$ cat src/rtl/ring_decoder.sv
// Ring-counter phase decoder: decodes one-hot phase lines from a 4-stage ring
// counter, tracks sequence lock, and counts sequencing faults seen while locked.
module ring_decoder #(
   parameter int unsigned LOCK_CNT = 4,
   parameter int unsigned ERR_W    = 8
) (
   input  logic             clk,
   input  logic             rst,
   input  logic             en,
   input  logic             q0,
   input  logic             q1,
   input  logic             q2,
   input  logic             q3,
   input  logic             clr_err,
   output logic [1:0]       phase,
   output logic             phase_valid,
   output logic             locked,
   output logic             seq_err,
   output logic [ERR_W-1:0] err_cnt
);

   // state    | meaning
   // UNLOCKED | no usable history; waiting for any legal sample
   // ACQUIRE  | counting consecutive in-sequence legal samples toward lock
   // LOCKED   | sequence trusted; any illegal/out-of-sequence sample is a fault
   typedef enum logic [1:0] {
      UNLOCKED = 2'd0,
      ACQUIRE  = 2'd1,
      LOCKED   = 2'd2
   } state_t;

   localparam logic [3:0]       LOCK_TGT = 4'(LOCK_CNT);
   localparam logic [ERR_W-1:0] ERR_MAX  = '1;

   state_t           state_q, state_d;
   logic [3:0]       good_q, good_d;
   logic [1:0]       phase_q, phase_d;
   logic             phase_valid_q, phase_valid_d;
   logic             locked_q, locked_d;
   logic             seq_err_q, seq_err_d;
   logic [ERR_W-1:0] err_cnt_q, err_cnt_d;

   logic [3:0]       q_vec;
   logic             legal;
   logic [1:0]       enc;
   logic             in_seq;
   logic [3:0]       good_inc;

   // Decode the sample: legal only when exactly one line is high.
   always_comb begin
      q_vec = {q3, q2, q1, q0};
      legal = 1'b1;
      enc   = 2'd0;
      case (q_vec)
         4'b0001: enc = 2'd0;
         4'b0010: enc = 2'd1;
         4'b0100: enc = 2'd2;
         4'b1000: enc = 2'd3;
         default: legal = 1'b0;
      endcase
      // A repeat of the previous phase fails this compare, so it is out-of-sequence.
      in_seq   = legal && (enc == (phase_q + 2'd1));
      good_inc = good_q + 4'd1;
   end

   // Next-state, phase tracking and fault counting.
   always_comb begin
      state_d       = state_q;
      good_d        = good_q;
      phase_d       = phase_q;
      phase_valid_d = phase_valid_q;
      seq_err_d     = 1'b0;
      err_cnt_d     = err_cnt_q;

      if (en) begin
         phase_valid_d = legal;
         if (legal) begin
            phase_d = enc;
         end
         case (state_q)
            UNLOCKED: begin
               if (legal) begin
                  good_d  = 4'd1;
                  state_d = (LOCK_TGT == 4'd1) ? LOCKED : ACQUIRE;
               end
            end
            ACQUIRE: begin
               if (!legal) begin
                  state_d = UNLOCKED;
                  good_d  = 4'd0;
               end else if (in_seq) begin
                  good_d = good_inc;
                  if (good_inc >= LOCK_TGT) begin
                     state_d = LOCKED;
                  end
               end else begin
                  // Restart the run from the new phase rather than dropping out.
                  good_d = 4'd1;
               end
            end
            LOCKED: begin
               if (!in_seq) begin
                  seq_err_d = 1'b1;
                  state_d   = UNLOCKED;
                  good_d    = 4'd0;
               end
            end
            default: begin
               state_d = UNLOCKED;
               good_d  = 4'd0;
            end
         endcase
      end

      locked_d = (state_d == LOCKED);

      // Clear wins over a coincident fault; the pulse itself still goes out.
      if (clr_err) begin
         err_cnt_d = '0;
      end else if (seq_err_d && (err_cnt_q != ERR_MAX)) begin
         err_cnt_d = err_cnt_q + 1'b1;
      end
   end

   // Register all state and outputs; reset overrides enable and clear.
   always_ff @(posedge clk) begin
      if (rst) begin
         state_q       <= UNLOCKED;
         good_q        <= 4'd0;
         phase_q       <= 2'd0;
         phase_valid_q <= 1'b0;
         locked_q      <= 1'b0;
         seq_err_q     <= 1'b0;
         err_cnt_q     <= '0;
      end else begin
         state_q       <= state_d;
         good_q        <= good_d;
         phase_q       <= phase_d;
         phase_valid_q <= phase_valid_d;
         locked_q      <= locked_d;
         seq_err_q     <= seq_err_d;
         err_cnt_q     <= err_cnt_d;
      end
   end

   assign phase       = phase_q;
   assign phase_valid = phase_valid_q;
   assign locked      = locked_q;
   assign seq_err     = seq_err_q;
   assign err_cnt     = err_cnt_q;

endmodule

$ cat config.mk
export PLATFORM = asap7
export DESIGN_NAME = ring_decoder
export DESIGN_NICKNAME = d
export VERILOG_FILES = /design/src/rtl/ring_decoder.sv
export SDC_FILE = /design/constraint.sdc
export NUM_CORES = 1
export LEC_CHECK = 0
export ABC_CLOCK_PERIOD_IN_PS = 660
export BUFFER_PORTS_ARGS = -buffer_cell BUFx3_ASAP7_75t_R
export CORE_UTILIZATION = 50
export CORNER = BC
export DETAILED_ROUTE_END_ITERATION = 6
export PLACE_DENSITY = 0.76
export RECOVER_POWER = 100
export REMOVE_ABC_BUFFERS = 1
export SLEW_MARGIN = 10
export SYNTH_ARGS = -nofsm -noshare
export SYNTH_HDL_FRONTEND = slang
export SYNTH_SLANG_ARGS = --single-unit
$ cat constraint.sdc
# times in ps, capacitances in fF
create_clock -name clk -period 660 [get_ports clk]
set_clock_uncertainty 5 [all_clocks]
set_input_delay 198 -clock clk [delete_from_list [all_inputs] [get_ports clk]]
set_output_delay 198 -clock clk [all_outputs]
set_load 2 [all_outputs]
==> results.json <==
{
  "cp_cell_sequence": "BUFx2, INVx1, OR3x1, AO21x1, AND4x1, AO21x1, AND3x2",
  "max_slew.worst_pin.slew_ps": 60.9,
  "min_delay_path_depth": 1,
  "drive_gt1_share_pct": 30.4,
  "startpoint_type": "primary input",
  "status": "finished clean",
  "end_kind": "flop",
  "initial_core_util_pct": 51.8,
  "async_flop_share_pct": 0,
  "ioPinCount": 21,
  "rsz0062_at_grt": "no",
  "grt_pass1_wl_um": 547,
  "finalSetupViolations": 0,
  "timing.final.crit_share_pct": 53.2,
  "power.density_mw_per_mm2": 4270,
  "vias_per_cell": 6.16,
  "critPathMaxStageDelay_ps": 51,
  "grt.total_usage_pct": 6.34,
  "relSlewSlack_pct": 81.0,
  "gp_congestion": 0.477,
  "layout_commonest_cell": "INVx1",
  "setup_slack_ps": 309,
  "numCtsBuffers": 3,
  "gr-usage-m2_pct": 15.0,
  "finalNonFillerCells": 215,
  "h-tree-depth": 1,
  "max_freq_mhz": 2850,
  "avgSynthCellArea_um2": 0.119,
  "core_area_um2": 35.9,
  "regArea_um2": 5.54,
  "synth.distinct_cells": 32,
  "wl_um": 311,
  "vias": 1325,
  "first_iter_violations": 43,
  "cpMaxStageDelayCell": "AND4x1",
  "numClockSinks": 19,
  "synth_seq_area_share_pct": 29.8,
  "std_cell_rows": 22,
  "postRouteAntennaNets": 0,
  "use_m3_pct": 11.6,
  "cts_tree": "done",
  "cts_setup_buffers": 0,
  "grt_start_max_net_pins": 12,
  "fin_util_pct": 58.4,
  "ff2ff_path_depth": 6,
  "hp-class": "flop to flop",
  "crit_fanout": 9,
  "worst_ep_required_time_ps": 682,
  "worstHoldStart": "err_cnt[5]$_SDFFE_PP0P_",
  "power_leakage_nw": 12.8,
  "hold_end": "err_cnt[5]$_SDFFE_PP0P_",
  "wire_per_inst_um": 1.45,
  "worstSetupPathType": "primary input to flop",
  "r2r_start": "err_cnt[0]$_SDFFE_PP0P_",
  "top_usage_layer": "M2",
  "clock_path_buffers": 2,
  "clk_latency_ps": 34,
  "die_w_um": 8.10,
  "netlist_area_um2": 18.6,
  "port_buffers": 20,
  "drc": 0,
  "synthCells": 156,
  "cts_resized": 0,
  "path_depth": 7,
  "place_ws_ps": 281,
  "path_delay_family": "simple AND/OR/NAND/NOR gates",
  "grt_pass1_vias": 1283,
  "crit_buf_inv": 2,
  "synth_ff_type": "DFFHQNx1",
  "nets": 180,
  "antennaDiodeCount": 0,
  "final.fill_count": 193,
  "postCtsHoldBufs": 0,
  "final-hold-violation-count": 0,
  "cts_root_buf": "BUFx2",
  "finalMaxSlewViolations": 0,
  "yosys_register_bits": 19,
  "area_growth_syn_to_layout_pct": 12.6,
  "worstReg2RegEnd": "err_cnt[4]$_SDFFE_PP0P_",
  "multiInputGateArea_um2": 11.0,
  "grt_use_m4_pct": 1.69,
  "drt_pass1_iterations": 2,
  "die_h_um": 8.10,
  "crit_top_cell": "AO21x1",
  "post-dp-hpwl_um": 254,
  "ir_drop_uv": 1030,
  "post-place-cells": 211,
  "grt-ovfl-total": 0,
  "tns_ps": 0,
  "ys_warn_count": 1,
  "crit_arrival_ps": 373,
  "most-common-layout-cells": "INVx1, DFFHQNx1, BUFx2",
  "r2r_setup_slack_ps": 430,
  "drv_cap": 0,
  "clk_pin_slew_ps": 25,
  "die_area_um2": 65.6,
  "fin_crit_ps": 351
}
## how the worst max path moves through the flow
stage               slack, ps                 endpoint  startpoint
finish                    309  err_cnt[4]$_SDFFE_PP0P_          q3
global route              307  err_cnt[4]$_SDFFE_PP0P_          q3
CTS                       324  err_cnt[4]$_SDFFE_PP0P_          q3
detailed placement        281  err_cnt[4]$_SDFFE_PP0P_          q3
global placement          285  err_cnt[4]$_SDFFE_PP0P_          q3
floorplan                 311        locked$_SDFF_PP0_          q3
## cells in the mapped netlist (all sizes together), types with 2 or more instances
library cell | count | area, um^2
AO32 | 2 | 0.233
XOR2 | 4 | 0.642
NAND2 | 9 | 0.787
OA21 | 6 | 0.612
XNOR2 | 2 | 0.350
AND3 | 10 | 0.889
AND2 | 6 | 0.525
INV | 26 | 1.14
AO31 | 2 | 0.467
NAND3 | 2 | 0.452
OR3 | 7 | 0.612
BUF | 9 | 0.919
NOR2 | 12 | 1.05
AO221 | 3 | 0.437
OR2 | 5 | 0.437
AND4 | 4 | 0.437
AOI21 | 5 | 0.583
DFFHQN | 19 | 5.54
OR4 | 4 | 0.408
AO21 | 12 | 1.05
## layout make-up
cell class | instances | share of cell area [%]
Multi-Input combinational cell | 102 | 52.5
Tap cell | 44 | 6.12
Sequential cell | 19 | 26.4
Inverter | 26 | 5.42
Timing Repair Buffer | 20 | 7.37
Clock buffer | 4 | 2.16
## logic make-up after synthesis
group,Yosys count,synth area share [%]
buffers and inverters,35,11.0
DFF,19,29.8
AOI/OAI and AO/OA,34,21.7
and+or+nand+nor,62,32.2
xor gates and xnor gates,6,5.32
## power breakdown
part	total (mW)	internal [mW]	switching (mW)
Clock	0.0306	0.0164	0.0142
Sequential	0.0451	0.0442	0.000985
Combinational	0.0137	0.00623	0.00751
## registers in the layout (all words and copies together) (netlist names)
name         count
err_cnt          8
good_q           4
locked           1
phase            2
phase_valid      1
seq_err          1
state_q          2
## layer usage
| metal | wire, um | vias up |
|---|---|---|
| M1 | - | 550 |
| M2 | 132 | 697 |
| M3 | 144 | 66 |
| M4 | 22 | 12 |
| M5 | 11 | 0 |
| M6 | 0 | 0 |
| M7 | 0 | - |
## through the flow
stage	total power [mW]	cell area [um^2]	hold slack [ps]
floorplan	0.0562	17.7	32.5
global placement	0.0607	20.7	33.9
detailed placement	0.0609	20.7	34.3
CTS	0.0903	21.2	34.9
global route	0.0923	21.0	36.3
finish	0.0895	21.0	34.5
Power figures use the tool's default switching activity.
